[config.mk]
export PLATFORM = asap7
export DESIGN_NAME = block_serial_subtractor
export DESIGN_NICKNAME = d
export VERILOG_FILES = /design/src/rtl/block_serial_subtractor.sv
export SDC_FILE = /design/constraint.sdc
export NUM_CORES = 1
export LEC_CHECK = 0
export BUFFER_PORTS_ARGS = -buffer_cell BUFx2_ASAP7_75t_R
export CAP_MARGIN = 5
export CORE_MARGIN = 1
export CORE_UTILIZATION = 25
export CORNER = WC
export CTS_BUF_LIST = BUFx8_ASAP7_75t_R
export DETAILED_ROUTE_END_ITERATION = 10
export SYNTH_ARGS = -nofsm -noshare
export SYNTH_HDL_FRONTEND = slang
export SYNTH_SLANG_ARGS = --single-unit
[constraint.sdc]
# times in ps, capacitances in fF
create_clock -name clk -period 1090 [get_ports clk]
set_input_delay 327 -clock clk [delete_from_list [all_inputs] [get_ports clk]]
set_output_delay 327 -clock clk [all_outputs]
set_load 1 [all_outputs]
[src/rtl/block_serial_subtractor.sv]
// ============================================================================
// block_serial_subtractor
// ----------------------------------------------------------------------------
// Multi-cycle unsigned subtractor: diff = a - b - bin (mod 2^N), bout = borrow
// out of bit N-1. The operands are processed BLOCK_SIZE bits per clock, from
// the least significant block upward. Each block has a borrow-skip mux: when
// every bit pair in the block is equal, the block's borrow out is its borrow
// in, which shortens the critical path. The result does not depend on which
// path is taken.
//
// Parameters:
//   N           operand width in bits (>= 1)
//   BLOCK_SIZE  bits processed per clock (>= 1); NB = ceil(N / BLOCK_SIZE)
//
// Ports:
//   clk        in   rising-edge clock
//   rst_n      in   asynchronous active-low reset
//   in_valid   in   operands valid
//   in_ready   out  operands can be accepted (only in IDLE)
//   a          in   [N]  minuend
//   b          in   [N]  subtrahend
//   bin        in   borrow in
//   out_valid  out  result valid (DONE state)
//   out_ready  in   consumer accepts the result
//   diff       out  [N]  a - b - bin, modulo 2^N
//   bout       out  borrow out (1 when a < b + bin, unsigned)
//   skip_cnt   out  [$clog2(NB+1)]  blocks of the current operation that took
//                   the skip path (only when BSS_SKIP_CNT_EN is defined)
//
// Build option:
//   BSS_SKIP_CNT_EN  adds the skip_cnt output and its counter. Without it the
//                    port and the counter are absent; function is unchanged.
//
// Timing: out_valid rises exactly NB cycles after the accepting edge. With
// out_ready held high a new result is available every NB+1 cycles, because
// in_ready is low in DONE and only returns the cycle after the handoff.
// ============================================================================
module block_serial_subtractor #(
    parameter int N          = 16,
    parameter int BLOCK_SIZE = 4
) (
    input  logic          clk,
    input  logic          rst_n,
    input  logic          in_valid,
    output logic          in_ready,
    input  logic [N-1:0]  a,
    input  logic [N-1:0]  b,
    input  logic          bin,
    output logic          out_valid,
    input  logic          out_ready,
    output logic [N-1:0]  diff,
    output logic          bout
`ifdef BSS_SKIP_CNT_EN
    ,
    output logic [$clog2((N + BLOCK_SIZE - 1) / BLOCK_SIZE + 1) - 1:0] skip_cnt
`endif
);

    // ------------------------------------------------------------------------
    // Derived sizes
    // ------------------------------------------------------------------------
    localparam int NB = (N + BLOCK_SIZE - 1) / BLOCK_SIZE;
    localparam int W  = NB * BLOCK_SIZE;
    localparam int IW = (NB > 1) ? $clog2(NB) : 1;

    localparam logic [IW-1:0] LAST_IDX = IW'(NB - 1);

    typedef enum logic [1:0] {
        IDLE = 2'd0,
        RUN  = 2'd1,
        DONE = 2'd2
    } state_t;

    state_t state;
    state_t next_state;

    // ------------------------------------------------------------------------
    // Datapath storage
    // ------------------------------------------------------------------------
    // Operands are held zero-extended to W bits and shifted right one block
    // per cycle, so the block being processed is always in the low slice.
    // Result blocks enter at the top of diff_sh and after NB shifts block 0
    // sits at bit 0. This avoids a wide index-driven read/write mux.
    logic [W-1:0]          a_sh;
    logic [W-1:0]          b_sh;
    logic [W-1:0]          diff_sh;
    logic [W-1:0]          diff_next;
    logic                  borrow;
    logic [IW-1:0]         idx;

    logic [BLOCK_SIZE-1:0] a_blk;
    logic [BLOCK_SIZE-1:0] b_blk;
    logic [BLOCK_SIZE-1:0] blk_diff;
    logic                  ripple_bout;
    logic                  propagate;
    logic                  blk_bout;

    logic                  accept;
    logic                  step;

    assign a_blk  = a_sh[BLOCK_SIZE-1:0];
    assign b_blk  = b_sh[BLOCK_SIZE-1:0];
    assign accept = (state == IDLE) && in_valid;
    assign step   = (state == RUN);

    // ------------------------------------------------------------------------
    // One block of ripple-borrow subtraction
    // ------------------------------------------------------------------------
    always_comb begin
        logic br;
        br       = borrow;
        blk_diff = '0;
        for (int i = 0; i < BLOCK_SIZE; i++) begin
            blk_diff[i] = a_blk[i] ^ b_blk[i] ^ br;
            br          = (~a_blk[i] & b_blk[i]) | (~(a_blk[i] ^ b_blk[i]) & br);
        end
        ripple_bout = br;
    end

    // Borrow-skip mux: equal bit pairs pass the incoming borrow straight
    // through, which is also what the ripple chain computes in that case.
    assign propagate = (a_blk == b_blk);
    assign blk_bout  = propagate ? borrow : ripple_bout;

    // Next value of the result shift register: shift down one block and
    // insert the freshly computed block at the top.
    always_comb begin
        diff_next                        = diff_sh >> BLOCK_SIZE;
        diff_next[W-1 -: BLOCK_SIZE]     = blk_diff;
    end

    // ------------------------------------------------------------------------
    // FSM: state register
    // ------------------------------------------------------------------------
    always_ff @(posedge clk or negedge rst_n) begin
        if (!rst_n) begin
            state <= IDLE;
        end else begin
            state <= next_state;
        end
    end

    // ------------------------------------------------------------------------
    // FSM: next-state logic
    // ------------------------------------------------------------------------
    always_comb begin
        next_state = state;
        case (state)
            IDLE: if (in_valid)          next_state = RUN;
            RUN:  if (idx == LAST_IDX)   next_state = DONE;
            DONE: if (out_ready)         next_state = IDLE;
            default:                     next_state = IDLE;
        endcase
    end

    // ------------------------------------------------------------------------
    // FSM: outputs
    // ------------------------------------------------------------------------
    always_comb begin
        in_ready  = (state == IDLE);
        out_valid = (state == DONE);
    end

    // ------------------------------------------------------------------------
    // Datapath registers
    // ------------------------------------------------------------------------
    // diff_sh is not cleared on accept: it only matters while out_valid is
    // high, and by then every block has been overwritten. The borrow register
    // doubles as bout once the last block (including zero pad bits, which
    // simply pass the borrow) has been processed.
    always_ff @(posedge clk or negedge rst_n) begin
        if (!rst_n) begin
            a_sh    <= '0;
            b_sh    <= '0;
            diff_sh <= '0;
            borrow  <= 1'b0;
            idx     <= '0;
        end else if (accept) begin
            a_sh    <= W'(a);
            b_sh    <= W'(b);
            borrow  <= bin;
            idx     <= '0;
        end else if (step) begin
            a_sh    <= a_sh >> BLOCK_SIZE;
            b_sh    <= b_sh >> BLOCK_SIZE;
            diff_sh <= diff_next;
            borrow  <= blk_bout;
            idx     <= idx + IW'(1);
        end
    end

    assign diff = diff_sh[N-1:0];
    assign bout = borrow;

`ifdef BSS_SKIP_CNT_EN
    // ------------------------------------------------------------------------
    // Skip-path counter
    // ------------------------------------------------------------------------
    localparam int CW = $clog2(NB + 1);

    logic [CW-1:0] skip_r;

    always_ff @(posedge clk or negedge rst_n) begin
        if (!rst_n) begin
            skip_r <= '0;
        end else if (accept) begin
            skip_r <= '0;
        end else if (step && propagate) begin
            skip_r <= skip_r + CW'(1);
        end
    end

    assign skip_cnt = skip_r;
`endif

endmodule
==> results of run 1 <==
report_power, final:
group	internal, mW	switching (mW)
clock	0.0151	0.0143
combinational	0.0687	0.0623
sequential	0.0777	0.0107
synth_stat cells (3+ instances only):
master	instances	share of area
AND3x1_ASAP7_75t_R	13	0.031
AO21x1_ASAP7_75t_R	20	0.047
AO21x2_ASAP7_75t_R	19	0.052
AO32x1_ASAP7_75t_R	26	0.082
BUFx2_ASAP7_75t_R	12	0.024
BUFx6f_ASAP7_75t_R	3	0.012
DFFASRHQNx1_ASAP7_75t_R	53	0.54
FAx1_ASAP7_75t_R	4	0.022
INVx1_ASAP7_75t_R	57	0.067
OA21x2_ASAP7_75t_R	13	0.036
OR3x1_ASAP7_75t_R	12	0.028
XOR2x2_ASAP7_75t_R	4	0.017
final timing paths:
path                                           start                   to  slack (ps)  cells after the start
worst max-delay path            state[1]$_DFFE_PN0P_            out_valid         325                      4
worst min-delay path             a_sh[5]$_DFFE_PN0P_  a_sh[5]$_DFFE_PN0P_         103                      2
worst max register to register  state[0]$_DFFE_PN0P_  b_sh[4]$_DFFE_PN0P_         511                      4
worst min register to register   a_sh[5]$_DFFE_PN0P_  a_sh[5]$_DFFE_PN0P_         103                      2
max in group asynchronous                      rst_n  b_sh[0]$_DFFE_PN0P_         619                      2
min in group asynchronous                      rst_n  diff[1]$_DFFE_PN0P_         291                      1
worst max-delay path: stages (launching register included):
cell	delay, ps
DFFASRHQNx1_ASAP7_75t_R	82
BUFx2_ASAP7_75t_R	92
INVx1_ASAP7_75t_R	101
AND2x2_ASAP7_75t_R	59
BUFx2_ASAP7_75t_R	32
final cells by class:
class                           instances  share of cell area
Sequential cell                        53               0.438
Tap cell                               88              0.0559
Clock inverter                          2             0.00254
Clock buffer                            6              0.0229
Inverter                               58              0.0556
Timing Repair Buffer                   57              0.0906
Multi-Input combinational cell        123               0.284
Tie cell                               53              0.0505
per-layer routing:
layer,vias to the layer above,wire length [µm],track usage
M6,0,0,0
M2,1496,314,0.118
M4,25,83,0.0229
M1,976,-,-
M3,159,328,0.0834
M5,2,28,0.0132
M7,-,0,0
kinds of logic (layout without fill, tap and decap cells):
group | count (synthesis) | count (layout) | synth area share
and+or+nand+nor | 36 | 36 | 0.0901
other | 1 | 53 | 0.00118
xor gates and xnor gates | 4 | 4 | 0.0172
DFF | 53 | 53 | 0.540
AOI/OAI and AO/OA | 79 | 79 | 0.221
adders and majority gates | 4 | 4 | 0.0219
buffers and inverters | 75 | 123 | 0.109
sequential cells by signal (all words and copies together), names as in the netlist:
| name | count |
|---|---|
| diff | 16 |
| state | 2 |
| b_sh | 16 |
| a_sh | 16 |
| bout | 1 |
| idx | 2 |
stage by stage:
stage / hold slack, ps / util / cells / area [µm²] / power [mW]
after floorplan: 99.4 / - / 304 / 39.5 / 0.206
after global placement: 102 / 0.310 / 432 / 44.7 / 0.220
after detailed placement: 103 / 0.310 / 432 / 44.7 / 0.221
after CTS: 103 / 0.318 / 440 / 45.9 / 0.250
after global routing: 107 / 0.318 / 440 / 45.9 / 0.260
final: 103 / 0.318 / 440 / 45.9 / 0.249
==> flow_metrics.env, run 1 <==
export IMPL_clock_tree_buffer_depth=2
export IMPL_postCtsSetupBuffers=0
export IMPL_maxSlewViolCount=0
export IMPL_initial_core_util=0.258
export IMPL_clk_pin_slew_ps=28
export IMPL_post_cts_hold_buffer_count=0
export IMPL_start_kind="register"
export IMPL_route_detailed_vias_per_inst=6.04
export IMPL_critical_path_required_ps=763
export IMPL_io_buffer_count=55
export IMPL_final_hold_viol_count=0
export IMPL_max_clock_freq_mhz=1310
export IMPL_worstPathMaxFanout=34
export IMPL_htree_num_levels=2
export IMPL_timing_final_crit_share=0.702
export IMPL_floorplan_die_area_um2=202
export IMPL_coreArea_um2=144
export IMPL_final_setup_violation_count=0
export IMPL_worst_slew_margin_rel=0.350
export IMPL_n_antenna_cell=0
export IMPL_area_grow_syn2layout_pct=23.3
export IMPL_routed_wl_um=756
export IMPL_worst_margin_pin_slew_ps=208
export IMPL_die_height_um=14.2
export IMPL_power_per_cell_area_nw_per_um2=5430
export IMPL_setup_worst_path_class="reg2out"
export IMPL_syn_instance_count=252
export IMPL_status="finished clean"
export IMPL_first_global_vias=2465
export IMPL_detailroute_via_count=2658
export IMPL_placement_rows=44
export IMPL_nFillCells=694
export IMPL_pin_count=56
export IMPL_final_seq_area_um2=20.1
export IMPL_irDropWorstVdd_v=0.00125
export IMPL_route_detailed_wl_per_inst_um=1.72
export IMPL_synth_async_reset_ratio=1.00
export IMPL_worst_endpoint_arrival_ps=438
export IMPL_ys_warnings_count=1
export IMPL_fin_setup_tns_ps=0
export IMPL_post_synth_instance_area_um2=37.2
export IMPL_preCtsSetupSlack_ps=403
export IMPL_weighted_congestion_reported_at_the_end_of_routability_driven_placement=0.551
export IMPL_layout_drive_gt1_share=0.310
export IMPL_multi_input_area_um2=13.0
export IMPL_maxCapViolations=0
export IMPL_final_common_cell="INVx1_ASAP7_75t_R"
export IMPL_die_x_um=14.2
export IMPL_grt_start_max_net_pins=36
export IMPL_yosys_register_bits=53
export IMPL_cts_num_sinks=53
export IMPL_clock_latency_ps=70
export IMPL_global_route_wire_length_before_repair_mm=1.21
export IMPL_globalRouteTotalUtil=0.0480
export IMPL_end_kind="primary output"
export IMPL_avgSynthCellArea_um2=0.148
export IMPL_postSynth_topFlopCell="DFFASRHQNx1_ASAP7_75t_R"
export IMPL_synth_cell_types=24
export IMPL_p_leak_nw=371
export IMPL_post_route_min_period_ps=765
export IMPL_grt_setup_unrepaired="no"
export IMPL_layout_setup_ws_ps=325
export IMPL_detail_route_iter0_violations=91
export IMPL_leftover_overflow_at_the_end_of_global_routing=0
export IMPL_cts_buffers=5
export IMPL_synth_yosys_seq_area_share=0.540
export IMPL_route_detailed_drc=0
export IMPL_tritoncts="done"
export IMPL_place_hpwl_um=535
export IMPL_fin_worst_skew_ps=4.07
export IMPL_detailedRoute_firstPassIterationCount=3
export IMPL_design_final_nets=392
export IMPL_cts_resized=0
export IMPL_ant_nets=0
export IMPL_cts_root_buffer_cell="BUFx8_ASAP7_75t_R"
export IMPL_most_common_layout_cells="58 x INVx1_ASAP7_75t_R, 57 x BUFx2_ASAP7_75t_R, 53 x DFFASRHQNx1_ASAP7_75t_R, 53 x TIEHIx1_ASAP7_75t_R, 26 x AO32x1_ASAP7_75t_R"
export IMPL_worst_min_delay_path_class="reg2reg"
(Power assumes the default switching activity.)
==> run 2: changes to the inputs <==
==> constraint.sdc (replaced) <==
# times in ps, capacitances in fF
create_clock -name clk -period 612 [get_ports clk]
set_input_delay 183.6 -clock clk [delete_from_list [all_inputs] [get_ports clk]]
set_output_delay 183.6 -clock clk [all_outputs]
set_load 1 [all_outputs]
==> run 2 against run 1 <==
Effect of this change:
- via count shrank 1.2%
- global-route usage about the same
- utilization grew 0.24 points
- combinational power increased by 82%
- first-iteration DRC count is 12% higher
- power is 79% higher
- sequential power rose by 75%
- clock-buffer cell count shrank 1
- clock skew rose by 0.57 ps
- final cell count increased by 0.45%
- wire length grew 3.8%
- largest cell class unchanged
- largest power group unchanged
==> flow_metrics.env, run 2 (synthesized netlist as in run 1, its figures left out) <==
export IMPL_post_route_min_period_ps=536
export IMPL_worst_min_delay_path_class="reg2reg"
export IMPL_wl_m4_um=98
export IMPL_maxSlewViolCount=0
export IMPL_grt_setup_unrepaired="no"
export IMPL_route_m3_wl_um=349
export IMPL_post_cts_hold_buffer_count=0
export IMPL_preCtsSetupSlack_ps=144
export IMPL_tritoncts="done"
export IMPL_ant_nets=0
export IMPL_final_common_cell="BUFx2_ASAP7_75t_R"
export IMPL_route_detailed_wl_per_inst_um=1.78
export IMPL_power_per_cell_area_nw_per_um2=9630
export IMPL_grt_busiest_layer="M2"
export IMPL_switching_power_uw=160
export IMPL_die_x_um=14.2
export IMPL_min_delay_path_depth=2
export IMPL_globalRouteTotalUtil=0.0482
export IMPL_globalRoutem3Util=0.0867
export IMPL_p_leak_nw=373
export IMPL_timing_final_crit_share=0.876
export IMPL_fin_setup_tns_ps=0
export IMPL_layout_setup_ws_ps=75.8
export IMPL_clk_pin_slew_ps=30
export IMPL_final_setup_violation_count=0
export IMPL_detail_route_iter0_violations=102
export IMPL_cts_resized=0
export IMPL_first_global_vias=2394
export IMPL_final_design_area_no_fill_um2=46.2
export IMPL_power_frac_seq=0.348
export IMPL_power_frac_clock=0.115
export IMPL_final_hold_viol_count=0
export IMPL_worst_endpoint_arrival_ps=353
export IMPL_postCtsSetupBuffers=0
export IMPL_route_detailed_vias_per_inst=5.94
export IMPL_coreArea_um2=144
export IMPL_io_buffer_count=55
export IMPL_hp_start="a_sh[5]$_DFFE_PN0P_"
export IMPL_clock_latency_ps=71
export IMPL_crit_reg_reg_startpoint="a_sh[0]$_DFFE_PN0P_"
export IMPL_fin_worst_skew_ps=4.64
export IMPL_detailedRoute_firstPassIterationCount=4
export IMPL_nFillCells=712
export IMPL_place_inst=434
export IMPL_irDropWorstVdd_v=0.00189
export IMPL_layout_drive_gt1_share=0.316
export IMPL_htree_num_levels=2
export IMPL_worst_slew_margin_rel=0.416
export IMPL_grt_m4_usage=0.0204
export IMPL_cts_num_sinks=53
export IMPL_stdcell_count=442
export IMPL_global_route_wire_length_before_repair_mm=1.22
export IMPL_initial_core_util=0.258
export IMPL_weighted_congestion_reported_at_the_end_of_routability_driven_placement=0.537
export IMPL_place_hpwl_um=550
export IMPL_n_antenna_cell=0
export IMPL_max_clock_freq_mhz=1860
export IMPL_cts_root_buffer_cell="BUFx8_ASAP7_75t_R"
export IMPL_worst_r2r_cell_count=9
export IMPL_detailroute_via_count=2627
export IMPL_power_share_switching=0.358
export IMPL_worstPathMaxFanout=33
export IMPL_leftover_overflow_at_the_end_of_global_routing=0
export IMPL_route_layer_m2_wl_um=310
export IMPL_route_detailed_drc=0
export IMPL_cts_buffers=5
export IMPL_pin_count=56
export IMPL_post_dp_cell_area_um2=44.9
export IMPL_design_final_nets=394
export IMPL_floorplan_die_area_um2=202
export IMPL_reg2reg_slack_ps=139
export IMPL_worstReg2RegEnd="diff[15]$_DFFE_PN0P_"
export IMPL_start_kind="register"
export IMPL_worst_hold_end="a_sh[5]$_DFFE_PN0P_"
export IMPL_cell_internal_power_dissipation_uw=285
export IMPL_die_height_um=14.2
export IMPL_globalRoutem2Util=0.117
export IMPL_end_kind="primary output"
export IMPL_clock_tree_buffer_depth=2
export IMPL_maxCapViolations=0
export IMPL_setup_worst_path_class="reg2out"
export IMPL_worst_margin_pin_slew_ps=187
export IMPL_routed_wl_um=785
export IMPL_placement_rows=44
export IMPL_grt_start_max_net_pins=36
export IMPL_area_grow_syn2layout_pct=24.3
export IMPL_most_common_layout_cells="58 x BUFx2_ASAP7_75t_R, 57 x INVx1_ASAP7_75t_R, 53 x DFFASRHQNx1_ASAP7_75t_R, 53 x TIEHIx1_ASAP7_75t_R, 26 x AO32x1_ASAP7_75t_R"
export IMPL_power_frac_comb=0.537
export IMPL_status="finished clean"
export IMPL_critical_path_required_ps=428
## run 2: area by class of cell
| cell class | count | area [µm²] | share of cell area |
|---|---|---|---|
| Tap cell | 88 | 2.57 | 0.0555 |
| Clock inverter | 3 | 0.452 | 0.00978 |
| Sequential cell | 53 | 20.1 | 0.435 |
| Clock buffer | 5 | 0.875 | 0.0189 |
| Multi-Input combinational cell | 123 | 13.0 | 0.282 |
| Tie cell | 53 | 2.32 | 0.0501 |
| Inverter | 58 | 2.55 | 0.0552 |
| Timing Repair Buffer | 59 | 4.34 | 0.0940 |
## run 2: power by group through the flow
stage	clock network (mW)	registers, mW	logic, mW
after detailed placement	0	0.157	0.240
final	0.0511	0.155	0.239
after global routing	0.0547	0.157	0.253
after CTS	0.0520	0.155	0.241
after global placement	0	0.157	0.237
after floorplan	0	0.156	0.211
## run 2: worst max-delay path by stage
stage,cells past startpoint,slack (ps),startpoint,end
finish,3,76,state[1]$_DFFE_PN0P_,in_ready
global route,3,65,state[1]$_DFFE_PN0P_,in_ready
CTS,3,74,state[1]$_DFFE_PN0P_,in_ready
detailed placement,9,144,a_sh[0]$_DFFE_PN0P_,diff[15]$_DFFE_PN0P_
global placement,9,151,a_sh[0]$_DFFE_PN0P_,diff[15]$_DFFE_PN0P_
floorplan,9,163,a_sh[0]$_DFFE_PN0P_,diff[15]$_DFFE_PN0P_
## run 2: metal layers
| metal | vias to the layer above | share of wire |
|---|---|---|
| M7 | - | 0 |
| M6 | 0 | 0 |
| M5 | 0 | 0.033 |
| M4 | 24 | 0.12 |
| M3 | 190 | 0.44 |
| M2 | 1433 | 0.39 |
| M1 | 980 | - |
## run 2: critical path: stages, from the launching register on
cell and delay, ps:
DFFASRHQNx1_ASAP7_75t_R 90, BUFx2_ASAP7_75t_R 96, AND2x4_ASAP7_75t_R 59, BUFx2_ASAP7_75t_R 30
## run 2: stage by stage
step / hold WS (ps) / utilization / power [mW]
detailed placement: 103 / 0.311 / 0.397
floorplan: 99.4 / - / 0.367
finish: 103 / 0.320 / 0.445
CTS: 103 / 0.320 / 0.448
global route: 108 / 0.320 / 0.465
global placement: 102 / 0.311 / 0.394
==> run 3: changes to the inputs <==
--- a/config.mk
+++ b/config.mk
@@ -12,6 +12,7 @@
 export CORNER = WC
 export CTS_BUF_LIST = BUFx8_ASAP7_75t_R
 export DETAILED_ROUTE_END_ITERATION = 10
+export REMOVE_ABC_BUFFERS = 1
 export SYNTH_ARGS = -nofsm -noshare
 export SYNTH_HDL_FRONTEND = slang
 export SYNTH_SLANG_ARGS = --single-unit
==> run 3 against run 2 <==
Effect of this change:
- die area unchanged
- power increased by 0.59%
- non-clock buffer count decreased by 1
- critical path depth unchanged
- largest power group unchanged
- highest routed layer unchanged
==> flow_metrics.env, run 3 (synthesized netlist as in run 1, its figures left out) <==
export IMPL_placement_rows=44
export IMPL_n_antenna_cell=0
export IMPL_start_kind="register"
export IMPL_fin_setup_tns_ps=0
export IMPL_cts_root_buffer_cell="BUFx8_ASAP7_75t_R"
export IMPL_ant_nets=0
export IMPL_worstPathMaxFanout=13
export IMPL_grt_start_max_net_pins=54
export IMPL_maxCapViolations=0
export IMPL_clock_tree_buffer_depth=2
export IMPL_worst_slew_margin_rel=0.180
export IMPL_place_hpwl_um=514
export IMPL_status="finished clean"
export IMPL_route_detailed_drc=0
export IMPL_hold_slack_ps=103
export IMPL_place_inst=433
export IMPL_floorplan_die_area_um2=202
export IMPL_pin_count=56
export IMPL_globalRouteTotalUtil=0.0483
export IMPL_critical_path_required_ps=428
export IMPL_most_common_layout_cells="57 x INVx1_ASAP7_75t_R, 57 x BUFx2_ASAP7_75t_R, 53 x DFFASRHQNx1_ASAP7_75t_R, 53 x TIEHIx1_ASAP7_75t_R, 26 x AO32x1_ASAP7_75t_R"
export IMPL_fin_worst_skew_ps=3.72
export IMPL_post_cts_hold_buffer_count=0
export IMPL_layout_drive_gt1_share=0.314
export IMPL_route_detailed_vias_per_inst=6.02
export IMPL_irDropWorstVdd_v=0.00231
export IMPL_io_buffer_count=55
export IMPL_detailroute_via_count=2656
export IMPL_leftover_overflow_at_the_end_of_global_routing=0
export IMPL_end_kind="primary output"
export IMPL_post_route_min_period_ps=520
export IMPL_timing_final_crit_share=0.850
export IMPL_maxSlewViolCount=0
export IMPL_route_detailed_wl_per_inst_um=1.75
export IMPL_worst_min_delay_path_class="reg2reg"
export IMPL_max_clock_freq_mhz=1920
export IMPL_routed_wl_um=772
export IMPL_clk_pin_slew_ps=28
export IMPL_worst_margin_pin_slew_ps=262
export IMPL_power_per_cell_area_nw_per_um2=9730
export IMPL_tritoncts="done"
export IMPL_clock_latency_ps=71
export IMPL_die_height_um=14.2
export IMPL_final_setup_violation_count=0
export IMPL_p_leak_nw=373
export IMPL_cts_num_sinks=53
export IMPL_die_x_um=14.2
export IMPL_initial_core_util=0.258
export IMPL_first_global_vias=2410
export IMPL_htree_num_levels=2
export IMPL_cts_buffers=5
export IMPL_design_final_nets=393
export IMPL_postCtsSetupBuffers=0
export IMPL_final_hold_viol_count=0
export IMPL_cts_resized=0
export IMPL_grt_setup_unrepaired="no"
export IMPL_coreArea_um2=144
export IMPL_setup_worst_path_class="reg2out"
export IMPL_detailedRoute_firstPassIterationCount=4
export IMPL_weighted_congestion_reported_at_the_end_of_routability_driven_placement=0.570
export IMPL_global_route_wire_length_before_repair_mm=1.22
export IMPL_detail_route_iter0_violations=119
export IMPL_worst_endpoint_arrival_ps=336
export IMPL_stdcell_count=441
export IMPL_area_grow_syn2layout_pct=23.7
-- run 3: per-layer routing --
layer | wire [µm] | vias up | share of wire | global-route usage
M6 | 0 | 0 | 0 | 0
M1 | - | 978 | - | -
M4 | 83 | 28 | 0.11 | 0.0223
M7 | 0 | - | 0 | 0
M2 | 323 | 1487 | 0.42 | 0.115
M5 | 29 | 0 | 0.038 | 0.0146
M3 | 336 | 163 | 0.44 | 0.0865
-- run 3: critical path: stages, from the launching register on --
cell and delay (ps):
DFFASRHQNx1_ASAP7_75t_R 105, INVx1_ASAP7_75t_R 77, AND2x2_ASAP7_75t_R 55, BUFx2_ASAP7_75t_R 30
-- run 3: worst paths after layout --
kind	startpoint	endpoint	slack, ps	cells past startpoint
worst max register to register	a_sh[0]$_DFFE_PN0P_	diff[15]$_DFFE_PN0P_	134	9
worst min register to register	a_sh[5]$_DFFE_PN0P_	a_sh[5]$_DFFE_PN0P_	103	2
max in group asynchronous	rst_n	a_sh[9]$_DFFE_PN0P_	395	1
worst min-delay path	a_sh[5]$_DFFE_PN0P_	a_sh[5]$_DFFE_PN0P_	103	2
worst max-delay path	state[1]$_DFFE_PN0P_	out_valid	92	3
min in group asynchronous	rst_n	diff[4]$_DFFE_PN0P_	151	1
-- run 3: report_power, final --
part           leakage [nW]  switching (mW)  internal [mW]
Sequential              124          0.0168          0.138
Combinational           227           0.115          0.123
Clock                  22.3          0.0266         0.0273
-- run 3: layout make-up --
class                           count  area (µm²)
Clock buffer                        6        1.05
Multi-Input combinational cell    123        13.0
Fill cell                         671        98.3
Timing Repair Buffer               58        4.24
Clock inverter                      2       0.160
Tap cell                           88        2.57
Inverter                           58        2.55
Tie cell                           53        2.32
Sequential cell                    53        20.1
-- run 3: per-stage QoR --
step / util / power, mW / area, µm² / worst slack (ps)
after global placement: 0.310 / 0.393 / 44.8 / 151
after global routing: 0.319 / 0.468 / 46.0 / 76.6
final: 0.319 / 0.448 / 46.0 / 91.9
after detailed placement: 0.310 / 0.395 / 44.8 / 139
after floorplan: - / 0.349 / 38.0 / 79.0
after CTS: 0.319 / 0.449 / 46.0 / 87.8
